### src/rtl/systolic_pkg.sv
// rtl/systolic_pkg.sv - shared types and field positions for the systolic instruction scheduler
package systolic_pkg;

  localparam int OPC_MSB  = 63;
  localparam int OPC_LSB  = 60;
  localparam int ADDR_MSB = 59;
  localparam int ADDR_LSB = 44;
  localparam int LEN_MSB  = 43;
  localparam int LEN_LSB  = 32;

  typedef enum logic [3:0] {
    OP_NOP    = 4'd0,
    OP_LOAD_W = 4'd1,
    OP_LOAD_A = 4'd2,
    OP_MATMUL = 4'd3,
    OP_STORE  = 4'd4,
    OP_HALT   = 4'd15
  } opcode_e;

  typedef enum logic [1:0] {
    MEM_LOAD_W = 2'd0,
    MEM_LOAD_A = 2'd1,
    MEM_STORE  = 2'd2
  } mem_op_e;

  typedef enum logic [2:0] {
    ST_IDLE,
    ST_MEM_REQ,
    ST_MEM_WAIT,
    ST_CLEAR,
    ST_COMPUTE,
    ST_HALT
  } sched_state_e;

  // opcode kept as raw bits so undefined encodings survive decoding
  typedef struct packed {
    logic [3:0]  opcode;
    logic [15:0] addr;
    logic [11:0] len;
    logic [31:0] rsvd;
  } instr_t;

  function automatic instr_t unpack_instr(input logic [63:0] w);
    instr_t r;
    r.opcode = w[OPC_MSB:OPC_LSB];
    r.addr   = w[ADDR_MSB:ADDR_LSB];
    r.len    = w[LEN_MSB:LEN_LSB];
    r.rsvd   = w[LEN_LSB-1:0];
    return r;
  endfunction

  function automatic mem_op_e to_mem_op(input logic [3:0] opc);
    case (opc)
      OP_LOAD_A: return MEM_LOAD_A;
      OP_STORE:  return MEM_STORE;
      default:   return MEM_LOAD_W;
    endcase
  endfunction

endpackage

### src/rtl/systolic_instr_scheduler_if.sv
// rtl/systolic_instr_scheduler_if.sv - instruction, memory-command and array-control signal bundle
interface systolic_instr_scheduler_if;
  logic        instr_valid;
  logic [63:0] instr_data;
  logic        instr_ready;
  logic        mem_cmd_valid;
  logic [1:0]  mem_cmd_op;
  logic [15:0] mem_cmd_addr;
  logic [11:0] mem_cmd_len;
  logic        mem_cmd_ready;
  logic        mem_done;
  logic        array_clear;
  logic        array_en;
  logic        busy;
  logic        halted;
  logic        illegal_instr;

  modport master (
    input  instr_valid, instr_data, mem_cmd_ready, mem_done,
    output instr_ready, mem_cmd_valid, mem_cmd_op, mem_cmd_addr, mem_cmd_len,
           array_clear, array_en, busy, halted, illegal_instr
  );

  modport slave (
    output instr_valid, instr_data, mem_cmd_ready, mem_done,
    input  instr_ready, mem_cmd_valid, mem_cmd_op, mem_cmd_addr, mem_cmd_len,
           array_clear, array_en, busy, halted, illegal_instr
  );
endinterface

### src/rtl/compute_timer.sv
// rtl/compute_timer.sv - loadable down-counter that times one array compute run
module compute_timer #(
  parameter int CNT_W = 14
) (
  input  logic             clk,
  input  logic             rst,
  input  logic             load_i,
  input  logic [CNT_W-1:0] load_val_i,
  input  logic             dec_i,
  output logic             active_o,
  output logic             last_o
);

  logic [CNT_W-1:0] count_q, count_d;

  always_comb begin
    count_d = count_q;
    if (load_i) begin
      count_d = load_val_i;
    end else if (dec_i && (count_q != '0)) begin
      count_d = count_q - CNT_W'(1);
    end
  end

  always_ff @(posedge clk) begin
    if (rst) begin
      count_q <= '0;
    end else begin
      count_q <= count_d;
    end
  end

  assign active_o = (count_q != '0);
  assign last_o   = (count_q == CNT_W'(1));

endmodule

### src/rtl/systolic_instr_scheduler.sv
// rtl/systolic_instr_scheduler.sv - decodes buffered instructions into memory commands and timed array runs
module systolic_instr_scheduler
  import systolic_pkg::*;
#(
  parameter int ARRAY_SIZE = 8,
  parameter int CNT_W      = 14
) (
  input logic                       clk,
  input logic                       rst,
  systolic_instr_scheduler_if.master bus
);

  // wavefront takes 2*N-2 extra steps to drain through an N x N array
  localparam logic [CNT_W-1:0] PIPE_FILL = CNT_W'(2 * ARRAY_SIZE - 2);

  sched_state_e     state_q, state_d;
  instr_t           instr_q, instr_d, instr_in;
  logic             illegal_q, illegal_d;
  logic             timer_load, timer_dec, timer_active, timer_last;
  logic [CNT_W-1:0] timer_load_val;
  logic             instr_ready, cmd_valid, arr_clear, arr_en;
  mem_op_e          cmd_op;
  logic [15:0]      cmd_addr;
  logic [11:0]      cmd_len;
  logic             unused_rsvd;

  assign instr_in       = unpack_instr(bus.instr_data);
  assign timer_load_val = CNT_W'(instr_q.len) + PIPE_FILL;
  assign unused_rsvd    = ^instr_q.rsvd;

  compute_timer #(.CNT_W(CNT_W)) u_timer (
    .clk        (clk),
    .rst        (rst),
    .load_i     (timer_load),
    .load_val_i (timer_load_val),
    .dec_i      (timer_dec),
    .active_o   (timer_active),
    .last_o     (timer_last)
  );

  always_comb begin
    state_d     = state_q;
    instr_d     = instr_q;
    illegal_d   = illegal_q;
    timer_load  = 1'b0;
    timer_dec   = 1'b0;
    instr_ready = 1'b0;
    cmd_valid   = 1'b0;
    cmd_op      = MEM_LOAD_W;
    cmd_addr    = '0;
    cmd_len     = '0;
    arr_clear   = 1'b0;
    arr_en      = 1'b0;
    case (state_q)
      ST_IDLE: begin
        instr_ready = 1'b1;
        if (bus.instr_valid) begin
          instr_d = instr_in;
          case (instr_in.opcode)
            OP_NOP: ;
            OP_LOAD_W, OP_LOAD_A, OP_STORE: if (instr_in.len != '0) state_d = ST_MEM_REQ;
            OP_MATMUL: if (instr_in.len != '0) state_d = ST_CLEAR;
            OP_HALT:   state_d = ST_HALT;
            default:   illegal_d = 1'b1;
          endcase
        end
      end
      ST_MEM_REQ: begin
        cmd_valid = 1'b1;
        cmd_op    = to_mem_op(instr_q.opcode);
        cmd_addr  = instr_q.addr;
        cmd_len   = instr_q.len;
        if (bus.mem_cmd_ready) state_d = ST_MEM_WAIT;
      end
      ST_MEM_WAIT: begin
        if (bus.mem_done) state_d = ST_IDLE;
      end
      ST_CLEAR: begin
        arr_clear  = 1'b1;
        timer_load = 1'b1;
        state_d    = ST_COMPUTE;
      end
      ST_COMPUTE: begin
        arr_en    = 1'b1;
        timer_dec = 1'b1;
        if (timer_last || !timer_active) state_d = ST_IDLE;
      end
      ST_HALT: ;
      default: state_d = ST_IDLE;
    endcase
  end

  always_ff @(posedge clk) begin
    if (rst) begin
      state_q   <= ST_IDLE;
      instr_q   <= '0;
      illegal_q <= 1'b0;
    end else begin
      state_q   <= state_d;
      instr_q   <= instr_d;
      illegal_q <= illegal_d;
    end
  end

  assign bus.instr_ready   = instr_ready;
  assign bus.mem_cmd_valid = cmd_valid;
  assign bus.mem_cmd_op    = cmd_op;
  assign bus.mem_cmd_addr  = cmd_addr;
  assign bus.mem_cmd_len   = cmd_len;
  assign bus.array_clear   = arr_clear;
  assign bus.array_en      = arr_en;
  assign bus.busy          = (state_q != ST_IDLE);
  assign bus.halted        = (state_q == ST_HALT);
  assign bus.illegal_instr = illegal_q;

endmodule

### src/flat_wrapper.sv
// flat-port wrapper written by rule: the top's interface ports become plain ports
module systolic_instr_scheduler_flat import systolic_pkg::*;
#(
  parameter int ARRAY_SIZE = 8,
  parameter int CNT_W      = 14
)
  (clk, rst, bus_instr_valid, bus_instr_data, bus_mem_cmd_ready, bus_mem_done, bus_instr_ready, bus_mem_cmd_valid, bus_mem_cmd_op, bus_mem_cmd_addr, bus_mem_cmd_len, bus_array_clear, bus_array_en, bus_busy, bus_halted, bus_illegal_instr);
  systolic_instr_scheduler_if bus_i ();
  input logic clk;
  input logic rst;
  input wire logic [$bits(bus_i.instr_valid)-1:0] bus_instr_valid;
  input wire logic [$bits(bus_i.instr_data)-1:0] bus_instr_data;
  input wire logic [$bits(bus_i.mem_cmd_ready)-1:0] bus_mem_cmd_ready;
  input wire logic [$bits(bus_i.mem_done)-1:0] bus_mem_done;
  output wire logic [$bits(bus_i.instr_ready)-1:0] bus_instr_ready;
  output wire logic [$bits(bus_i.mem_cmd_valid)-1:0] bus_mem_cmd_valid;
  output wire logic [$bits(bus_i.mem_cmd_op)-1:0] bus_mem_cmd_op;
  output wire logic [$bits(bus_i.mem_cmd_addr)-1:0] bus_mem_cmd_addr;
  output wire logic [$bits(bus_i.mem_cmd_len)-1:0] bus_mem_cmd_len;
  output wire logic [$bits(bus_i.array_clear)-1:0] bus_array_clear;
  output wire logic [$bits(bus_i.array_en)-1:0] bus_array_en;
  output wire logic [$bits(bus_i.busy)-1:0] bus_busy;
  output wire logic [$bits(bus_i.halted)-1:0] bus_halted;
  output wire logic [$bits(bus_i.illegal_instr)-1:0] bus_illegal_instr;
  assign bus_i.instr_valid = bus_instr_valid;
  assign bus_i.instr_data = bus_instr_data;
  assign bus_i.mem_cmd_ready = bus_mem_cmd_ready;
  assign bus_i.mem_done = bus_mem_done;
  assign bus_instr_ready = bus_i.instr_ready;
  assign bus_mem_cmd_valid = bus_i.mem_cmd_valid;
  assign bus_mem_cmd_op = bus_i.mem_cmd_op;
  assign bus_mem_cmd_addr = bus_i.mem_cmd_addr;
  assign bus_mem_cmd_len = bus_i.mem_cmd_len;
  assign bus_array_clear = bus_i.array_clear;
  assign bus_array_en = bus_i.array_en;
  assign bus_busy = bus_i.busy;
  assign bus_halted = bus_i.halted;
  assign bus_illegal_instr = bus_i.illegal_instr;
  systolic_instr_scheduler #(.ARRAY_SIZE(ARRAY_SIZE), .CNT_W(CNT_W)) u_core (.clk(clk), .rst(rst), .bus(bus_i));
endmodule
### config.mk
export PLATFORM = ihp-sg13g2
export DESIGN_NAME = systolic_instr_scheduler_flat
export DESIGN_NICKNAME = d
export VERILOG_FILES = /design/src/rtl/systolic_pkg.sv /design/src/rtl/systolic_instr_scheduler_if.sv /design/src/rtl/compute_timer.sv /design/src/rtl/systolic_instr_scheduler.sv /design/src/flat_wrapper.sv
export SDC_FILE = /design/constraint.sdc
export NUM_CORES = 1
export LEC_CHECK = 0
export ABC_CLOCK_PERIOD_IN_PS = 2350
export BUFFER_PORTS_ARGS = -buffer_cell sg13g2_buf_2
export CORE_ASPECT_RATIO = 1.75
export CORE_MARGIN = 20
export CORE_UTILIZATION = 30
export DETAILED_ROUTE_END_ITERATION = 7
export PLACE_DENSITY = 0.57
export SYNTH_ARGS = -nofsm -noshare
export SYNTH_HDL_FRONTEND = slang
export SYNTH_SLANG_ARGS = --single-unit
### constraint.sdc
create_clock -name clk -period 2.35 [get_ports clk]
set_input_delay 0.47 -clock clk [delete_from_list [all_inputs] [get_ports clk]]
set_output_delay 0.47 -clock clk [all_outputs]
set_load 0.01 [all_outputs]
==> flow_metrics.py, run 1 <==
metrics = {
    "global_route": {
        "grt_pass1_wl_um": 18730,
        "grt_remaining_overflow": 0,
        "antenna_found_initial": 0,
        "grt_usage": 0.05761,
        "grt_max_degree": 9,
        "grt_pass1_vias": 2764,
    },
    "yosys": {
        "netlist_instances": 349,
        "synth_seq_area_share": 0.4686,
        "yosys.cell_types.count": 34,
        "syn_area_per_cell_um2": 14.98,
        "yosysWarnings": 1,
        "synth_top_area_share": 0.4686,
        "yosysTopAreaCell": "dfrbpq_1",
        "ys_seq_elements": 50,
        "synth_area_leaders": "dfrbpq_1, nand2_1, a21oi_1, and2_1, xnor2_1",
        "synth.cell_area_um2": 5227,
    },
    "placed_design": {
        "hpwl_um": 10080,
        "dp.cells": 480,
        "gp_congestion": 0.5370,
        "placed_cell_area_um2": 6245,
        "portBuffers": 73,
    },
    "routing": {
        "wl_metal4_um": 295,
        "top_layer_used": "Metal4",
        "viasPerCell": 5.509,
        "drc_errors": 0,
        "wl_metal3_um": 4527,
        "num_vias": 2727,
        "totalWireLength_um": 12160,
        "wl_metal2_um": 7337,
        "wire_per_inst_um": 24.57,
        "first_pass_iters": 4,
        "ant_nets": 0,
        "drtIter0Drc": 107,
    },
    "critical_path": {
        "worstPathCellList": "nor2b_1 > nand2b_1 > inv_1 > buf_1 > and2_1 > buf_2",
        "critical_path.max_stage_delay_ns": 0.25,
        "crit_required_ns": 1.88,
        "path_delay_family": "simple AND/OR/NAND/NOR gates",
        "worstSetupEndpointType": "primary output",
        "crit_buf_inv": 3,
        "cp_max_fo": 8,
        "crit_cells": 6,
        "rr_worst_depth": 7,
        "worstSetupStartpointType": "flop",
        "path_class": "flop to primary output",
        "crit_slowest_cell": "dfrbpq_1",
        "crit_arrival_ns": 1.39,
    },
    "sta": {
        "final_max_slew_viol_count": 0,
        "clock-skew-final_ns": 0.002434,
        "tns_ns": 0,
        "tightest_slew_ns": 0.3339,
        "post-route-min-period_ns": 1.862,
        "setup_viol_count_final": 0,
        "worst_slew_margin_rel": 0.8668,
        "rsz0062_at_grt": "false",
        "fmax_mhz": 537.0,
        "finalHoldViolCount": 0,
        "fin_crit_sh": 0.7925,
        "drv_fanout": 0,
    },
    "clock_network": {
        "clock_latency_ns": 0.18,
        "clockRootBuffer": "buf_8",
        "cts_buffers": 9,
        "htreeDepth": 3,
        "cts_max_path_buffers": 2,
        "postCtsResizedCells": 0,
        "hold_buffers": 0,
        "postCtsSetupBuffers": 0,
        "clkSlewWorstSetupHoldPaths_ns": 0.03,
        "cts_tree": "done",
        "clock_sinks": 50,
    },
    "hold_path": {
        "holdCritPathClass": "flop to flop",
        "hold_depth": 2,
    },
    "floorplan": {
        "core-area_um2": 16900,
        "start_util": 0.3093,
        "die-area_um2": 30000,
        "die_w_um": 139.8,
        "row_count": 45,
        "die_h_um": 214.6,
        "io_pins": 106,
        "nWellTaps": 0,
    },
    "layout": {
        "final_common_cell": "nand2_1",
        "fin_nets": 560,
        "fin_cells": 495,
        "area_growth_syn_to_layout_pct": 24.16,
        "final_cell_area_um2": 6490,
        "drive_gt1_frac": 0.1818,
        "n_antenna_cell": 0,
        "mostFrequentLayoutCells": "nand2_1, buf_2, a21oi_1",
        "fin_util": 0.3840,
    },
    "status": {
        "status": "finished, final reports clean",
    },
    "run": {
        "drv_cap": 0,
    },
    "power": {
        "max-vdd-ir-drop_mv": 3.732,
        "power_density_nw_per_um2": 294.2,
        "leakagePower_nw": 667.9,
    },
}
==> report_power, final <==
part           internal [mW]  switching [mW]
sequential              1.20          0.0214
clock                  0.290           0.221
combinational         0.0675           0.106
total                   1.56           0.349
==> cells in the mapped netlist (all sizes together) <==
library cell	number
or3	1
nand3	6
xnor2	12
nor2b	6
inv	10
nand3b	4
or4	2
nand2b	6
and4	1
buf	18
xor2	5
nor3	12
dfrbpq	50
nor2	16
nor4	9
nand2	76
a22oi	1
tiehi	1
a21oi	55
a221oi	4
or2	1
a21o	3
and2	30
o21ai	14
nand4	6
==> registers in the layout, indices dropped and copies added (netlist names) <==
name                      flops
u_core.instr_q               32
u_core.state_q                3
u_core.bus.illegal_instr      1
u_core.u_timer.count_q       14
==> tightest hold or removal path, stage by stage, from the launching register on <==
cell and delay [ns]:
dfrbpq_1 0.17, nand2_1 0.03, a21oi_1 0.05
==> metal layers <==
layer	track usage	vias up
Metal5	0	-
Metal3	0.07614	45
Metal2	0.1652	1224
Metal1	-	1458
Metal4	0.0009421	0
==> layout make-up <==
class / instances / area, um^2
tie cells: 50 / 362.9
clock inverters: 6 / 32.66
inverters: 10 / 56.25
clock buffers: 9 / 212.3
flip-flops and latches: 50 / 2449
repair buffers: 100 / 865.5
multi-input cells: 270 / 2511
fillers: 1134 / 10410
==> cells by family (layout without fill, tap and decap cells) <==
kind of cell              Yosys count  count (layout)  share of synthesized area
AOI/OAI and AO/OA                  77              77                     0.1416
other                               1              50                   0.001388
xor gates and xnor gates           17              17                    0.04721
DFF                                50              50                     0.4686
and+or+nand+nor                   176             176                     0.2916
buffers and inverters              28             125                    0.04964
==> metrics by stage <==
step           worst slack [ns]  hold slack, ns  total power [mW]
2_1_floorplan            0.9258          0.2698             1.341
3_3_place_gp             0.6324          0.2824             1.406
3_5_place_dp             0.6217          0.2872             1.409
4_1_cts                  0.4117          0.2967             1.923
5_1_grt                  0.2655          0.3091             1.978
6_report                 0.4877          0.2945             1.909
==> path summary, 6_finish.rpt <==
kind	slack (ns)	from	to
setup reg to reg	0.78	u_core.state_q[1]	u_core.instr_q[52]
hold / removal	0.29	u_core.instr_q[46]	u_core.instr_q[46]
setup / recovery	0.49	u_core.state_q[0]	bus_mem_cmd_addr[6]
hold reg to reg	0.29	u_core.instr_q[46]	u_core.instr_q[46]
(Power assumes the default switching activity.)
==> run 2: changes to the inputs <==
ABC_CLOCK_PERIOD_IN_PS = 1740   (was 2350)
clock period = 1.74 ns   (was 2.35 ns; I/O delays follow)
==> run 2 against run 1 <==
Net effect: clock skew rose by 0.00050 ns; non-clock buffer count is 5 higher; via count is 1.2% higher; total power is 35% higher; design area rose by 0.92%; first-iteration DRC count grew 32%.
==> flow_metrics.py, run 2 (synthesized netlist as in run 1, its figures left out) <==
metrics = {
    "status": {
        "status": "finished, final reports clean",
    },
    "sta": {
        "fin_crit_sh": 0.9214,
        "hold_slack_ns": 0.2845,
        "final_max_slew_viol_count": 0,
        "tns_ns": 0,
        "rsz0062_at_grt": "false",
        "drv_fanout": 0,
        "finalHoldViolCount": 0,
        "tightest_slew_ns": 0.3335,
        "setup_viol_count_final": 0,
        "clock-skew-final_ns": 0.002938,
        "timing.final.ws_setup_ns": 0.1368,
        "post-route-min-period_ns": 1.603,
        "worst_slew_margin_rel": 0.8670,
        "fmax_mhz": 623.7,
    },
    "routing": {
        "totalWireLength_um": 12180,
        "viasPerCell": 5.518,
        "num_vias": 2759,
        "ant_nets": 0,
        "wire_per_inst_um": 24.37,
        "first_pass_iters": 4,
        "drtIter0Drc": 141,
        "drc_errors": 0,
    },
    "critical_path": {
        "worstSetupStartpointType": "flop",
        "crit_slowest_cell": "dfrbpq_1",
        "crit_buf_inv": 2,
        "reg2reg_from": "u_core.state_q[2]",
        "timing.rr.end": "u_core.u_timer.count_q[11]",
        "critical_path.max_stage_delay_ns": 0.25,
        "path_delay_family": "simple AND/OR/NAND/NOR gates",
        "crit_required_ns": 1.39,
        "r2r_slack_ns": 0.32,
        "worstSetupEndpointType": "primary output",
        "rr_worst_depth": 5,
        "cp_max_fo": 7,
        "path_class": "flop to primary output",
        "crit_arrival_ns": 1.26,
        "worstPathCellList": "nor2b_1 > nand2b_1 > buf_1 > nor4_2 > buf_2",
    },
    "power": {
        "intPower_mw": 2.110,
        "max-vdd-ir-drop_mv": 4.489,
        "clkPwrFrac": 0.269,
        "p_switching_mw": 0.4764,
        "power_density_nw_per_um2": 395.0,
        "p_seq_frac": 0.639,
        "leakagePower_nw": 658.1,
        "switching_share": 0.1842,
        "comb_power_share": 0.092,
        "p_total_mw": 2.587,
    },
    "clock_network": {
        "clock_latency_ns": 0.18,
        "htreeDepth": 3,
        "cts_tree": "done",
        "clock_sinks": 50,
        "cts_max_path_buffers": 2,
        "clockRootBuffer": "buf_8",
        "clkSlewWorstSetupHoldPaths_ns": 0.03,
        "cts_buffers": 9,
    },
    "floorplan": {
        "core-area_um2": 16900,
        "die-area_um2": 30000,
        "row_count": 45,
        "start_util": 0.3093,
        "nWellTaps": 0,
        "io_pins": 106,
        "die_h_um": 214.6,
        "die_w_um": 139.8,
    },
    "run": {
        "drv_cap": 0,
    },
    "global_route": {
        "grt_remaining_overflow": 0,
        "grt_max_degree": 9,
        "grt_usage": 0.05696,
        "grt_pass1_wl_um": 18630,
        "antenna_found_initial": 0,
        "grt_pass1_vias": 2777,
    },
    "layout": {
        "final_common_cell": "buf_2",
        "largestRegisters": "u_core.instr_q x32, u_core.u_timer.count_q x14, u_core.state_q x3",
        "n_antenna_cell": 0,
        "fin_util": 0.3875,
        "largest_reg_flops": 32,
        "drive_gt1_frac": 0.1920,
        "top_register": "u_core.instr_q",
        "fill_cells": 1152,
        "fin_nets": 565,
        "mostFrequentLayoutCells": "buf_2, nand2_1, a21oi_1",
        "area_growth_syn_to_layout_pct": 25.30,
        "fin_cells": 500,
        "final_cell_area_um2": 6550,
    },
    "placed_design": {
        "dp.cells": 485,
        "dp_slack_ns": 0.2453,
        "placed_cell_area_um2": 6281,
        "portBuffers": 73,
        "hpwl_um": 9951,
        "gp_congestion": 0.5311,
    },
    "hold_path": {
        "hold_depth": 2,
        "holdCritPathClass": "flop to flop",
        "hold-path-endpoint": "u_core.bus.illegal_instr",
        "holdCritStartpoint": "u_core.bus.illegal_instr",
    },
}
## run 2: what timing repair did
action	in CTS	in global routing
setup buffers	0	0
endpoints found under the hold margin	0	0
setup endpoints to repair	0	21
hold buffers	0	0
gates resized for setup	0	3
## run 2: worst max path at each step
| stage | end | depth (start not counted) | from | slack (ns) |
|---|---|---|---|---|
| after floorplan | bus_mem_cmd_addr[10] | 5 | u_core.state_q[0] | 0.44 |
| after global placement | bus_mem_cmd_addr[13] | 6 | u_core.state_q[0] | 0.26 |
| after detailed placement | bus_mem_cmd_addr[13] | 6 | u_core.state_q[0] | 0.25 |
| after CTS | bus_mem_cmd_addr[13] | 6 | u_core.state_q[0] | 0.04 |
| after global routing | bus_mem_cmd_len[10] | 6 | u_core.state_q[0] | 0.03 |
| final | bus_mem_cmd_op[1] | 5 | u_core.state_q[0] | 0.14 |
## run 2: final cells by class
cell class                 instances  area [um^2]  area share
multi-input combinational        270         2533      0.3867
sequential                        50         2449      0.3740
timing repair buffer             105        901.8      0.1377
tie                               50        362.9     0.05540
clock buffer                       9        212.3     0.03241
inverter                          10        58.06    0.008864
clock inverter                     6        32.66    0.004986
## run 2: per-layer routing
| layer | track usage | wire (um) |
|---|---|---|
| Metal2 | 0.1634 | 7198 |
| Metal3 | 0.07590 | 4678 |
| Metal4 | 0 | 300 |
| Metal5 | 0 | 7 |
## run 2: worst reg2reg max path: stages, from the launching register on
cell and delay (ns):
dfrbpq_1 0.24, nor2b_1 0.24, nand4_1 0.35, nor4_1 0.24
xnor2_1 0.14, a21oi_1 0.09
## run 2: power by group through the flow
| stage | Combinational (mW) | Clock (mW) | Sequential (mW) |
|---|---|---|---|
| after floorplan | 0.152 | 0 | 1.66 |
| after global placement | 0.235 | 0 | 1.67 |
| after detailed placement | 0.238 | 0 | 1.67 |
| after CTS | 0.239 | 0.718 | 1.65 |
| after global routing | 0.269 | 0.759 | 1.66 |
| final | 0.238 | 0.695 | 1.65 |
==> run 3: changes to the inputs <==
CORE_UTILIZATION = 45   (was 30)
PLACE_DENSITY = 0.77   (was 0.57)
==> run 3 against run 2 <==
Net effect: total power shrank 0.88%; clock skew hardly changed; sequential power hardly changed; critical path depth up 1; critical endpoint is now bus_mem_cmd_len[0]; utilization up 19 points; wire length shrank 5.7%; first-iteration DRC count rose by 21%; die area decreased by 26%; sequential share of layout area up 0.073 points; clock power shrank 3%.
==> flow_metrics.py, run 3 (synthesized netlist as in run 1, its figures left out) <==
metrics = {
    "status": {
        "status": "finished, final reports clean",
    },
    "global_route": {
        "grt_remaining_overflow": 0,
        "grt_usage": 0.07524,
        "antenna_found_initial": 0,
        "grt_pass1_wl_um": 18010,
        "grt_max_degree": 9,
        "grt_pass1_vias": 2677,
    },
    "clock_network": {
        "cts_tree": "done",
        "htreeDepth": 3,
        "clock_sinks": 50,
        "cts_max_path_buffers": 2,
        "clkSlewWorstSetupHoldPaths_ns": 0.03,
        "cts_buffers": 9,
        "postCtsSetupBuffers": 0,
        "clockRootBuffer": "buf_8",
        "clock_latency_ns": 0.17,
    },
    "layout": {
        "drive_gt1_frac": 0.1900,
        "largestRegisters": "u_core.instr_q x32, u_core.u_timer.count_q x14, u_core.state_q x3",
        "fin_cells": 500,
        "largest_reg_flops": 32,
        "final_common_cell": "buf_2",
        "n_antenna_cell": 0,
        "mostFrequentLayoutCells": "buf_2, nand2_1, a21oi_1",
        "fin_util": 0.5762,
        "area_growth_syn_to_layout_pct": 25.06,
        "final_cell_area_um2": 6537,
        "fin_nets": 565,
        "top_register": "u_core.instr_q",
    },
    "placed_design": {
        "placed_cell_area_um2": 6285,
        "hpwl_um": 9551,
        "gp_congestion": 0.5318,
        "dp.cells": 485,
        "portBuffers": 73,
    },
    "routing": {
        "ant_nets": 0,
        "wl_metal4_um": 631,
        "num_vias": 2737,
        "wire_per_inst_um": 22.98,
        "wl_metal3_um": 3779,
        "drc_errors": 0,
        "first_pass_iters": 4,
        "viasPerCell": 5.474,
        "drtIter0Drc": 170,
        "totalWireLength_um": 11490,
        "wl_metal2_um": 7077,
    },
    "sta": {
        "tns_ns": 0,
        "drv_fanout": 0,
        "final_max_slew_viol_count": 0,
        "setup_viol_count_final": 0,
        "post-route-min-period_ns": 1.574,
        "finalHoldViolCount": 0,
        "fin_crit_sh": 0.9048,
        "tightest_slew_ns": 0.3793,
        "fmax_mhz": 635.2,
        "worst_slew_margin_rel": 0.8487,
        "rsz0062_at_grt": "false",
        "clock-skew-final_ns": 0.002608,
    },
    "hold_path": {
        "holdCritPathClass": "flop to flop",
    },
    "floorplan": {
        "row_count": 37,
        "nWellTaps": 0,
        "die_h_um": 182.6,
        "io_pins": 106,
        "start_util": 0.4607,
        "core-area_um2": 11350,
        "die_w_um": 121.5,
        "die-area_um2": 22180,
    },
    "critical_path": {
        "cp_max_fo": 8,
        "worstSetupEndpointType": "primary output",
        "crit_required_ns": 1.39,
        "path_class": "flop to primary output",
        "crit_arrival_ns": 1.23,
        "worstSetupStartpointType": "flop",
    },
    "run": {
        "drv_cap": 0,
    },
    "power": {
        "max-vdd-ir-drop_mv": 3.744,
        "leakagePower_nw": 326.3,
        "power_density_nw_per_um2": 392.3,
    },
}
run 3: stage by stage:
step,setup WS (ns),hold slack [ns],power [mW]
after floorplan,0.4378,0.2698,1.811
after global placement,0.2552,0.2850,1.890
after detailed placement,0.2455,0.2857,1.899
after CTS,0.03782,0.2985,2.579
after global routing,0.01031,0.3133,2.662
final,0.1656,0.2958,2.564
run 3: final timing paths:
path | cells past startpoint | from | to | slack [ns]
worst min register to register | 2 | u_core.instr_q[58] | u_core.instr_q[58] | 0.30
worst max-delay path | 6 | u_core.state_q[0] | bus_mem_cmd_len[0] | 0.17
worst min-delay path | 2 | u_core.instr_q[58] | u_core.instr_q[58] | 0.30
worst max register to register | 5 | u_core.state_q[2] | u_core.u_timer.count_q[11] | 0.20
run 3: report_power, final:
group	switching [mW]	internal, mW
logic	0.139	0.0949
clock network	0.285	0.391
registers	0.0289	1.62
run 3: worst max-delay path, cell delays in order (launching register included):
cell	delay, ns
dfrbpq_1	0.25
nor2b_2	0.19
nand2b_1	0.09
inv_1	0.15
buf_2	0.17
and2_1	0.12
buf_2	0.08
run 3: area by class of cell:
cell class                      count  area [um^2]
Clock buffer                        9        212.3
Clock inverter                      6        32.66
Fill cell                         660         4808
Inverter                           10        56.25
Multi-Input combinational cell    270         2515
Sequential cell                    50         2449
Tie cell                           50        362.9
Timing Repair Buffer              105        909.0
run 3: per-layer routing:
layer | GRT usage | up-vias | share of wire
Metal5 | 0 | - | 0
Metal4 | 0.001881 | 0 | 0.055
Metal3 | 0.08569 | 77 | 0.33
Metal2 | 0.2287 | 1191 | 0.62
Metal1 | - | 1469 | -
run 3: repair_timing:
action	4_1_cts	5_1_grt
hold buffers	0	0
setup endpoints to repair	0	21
endpoints found under the hold margin	0	0
gates resized for setup	0	3
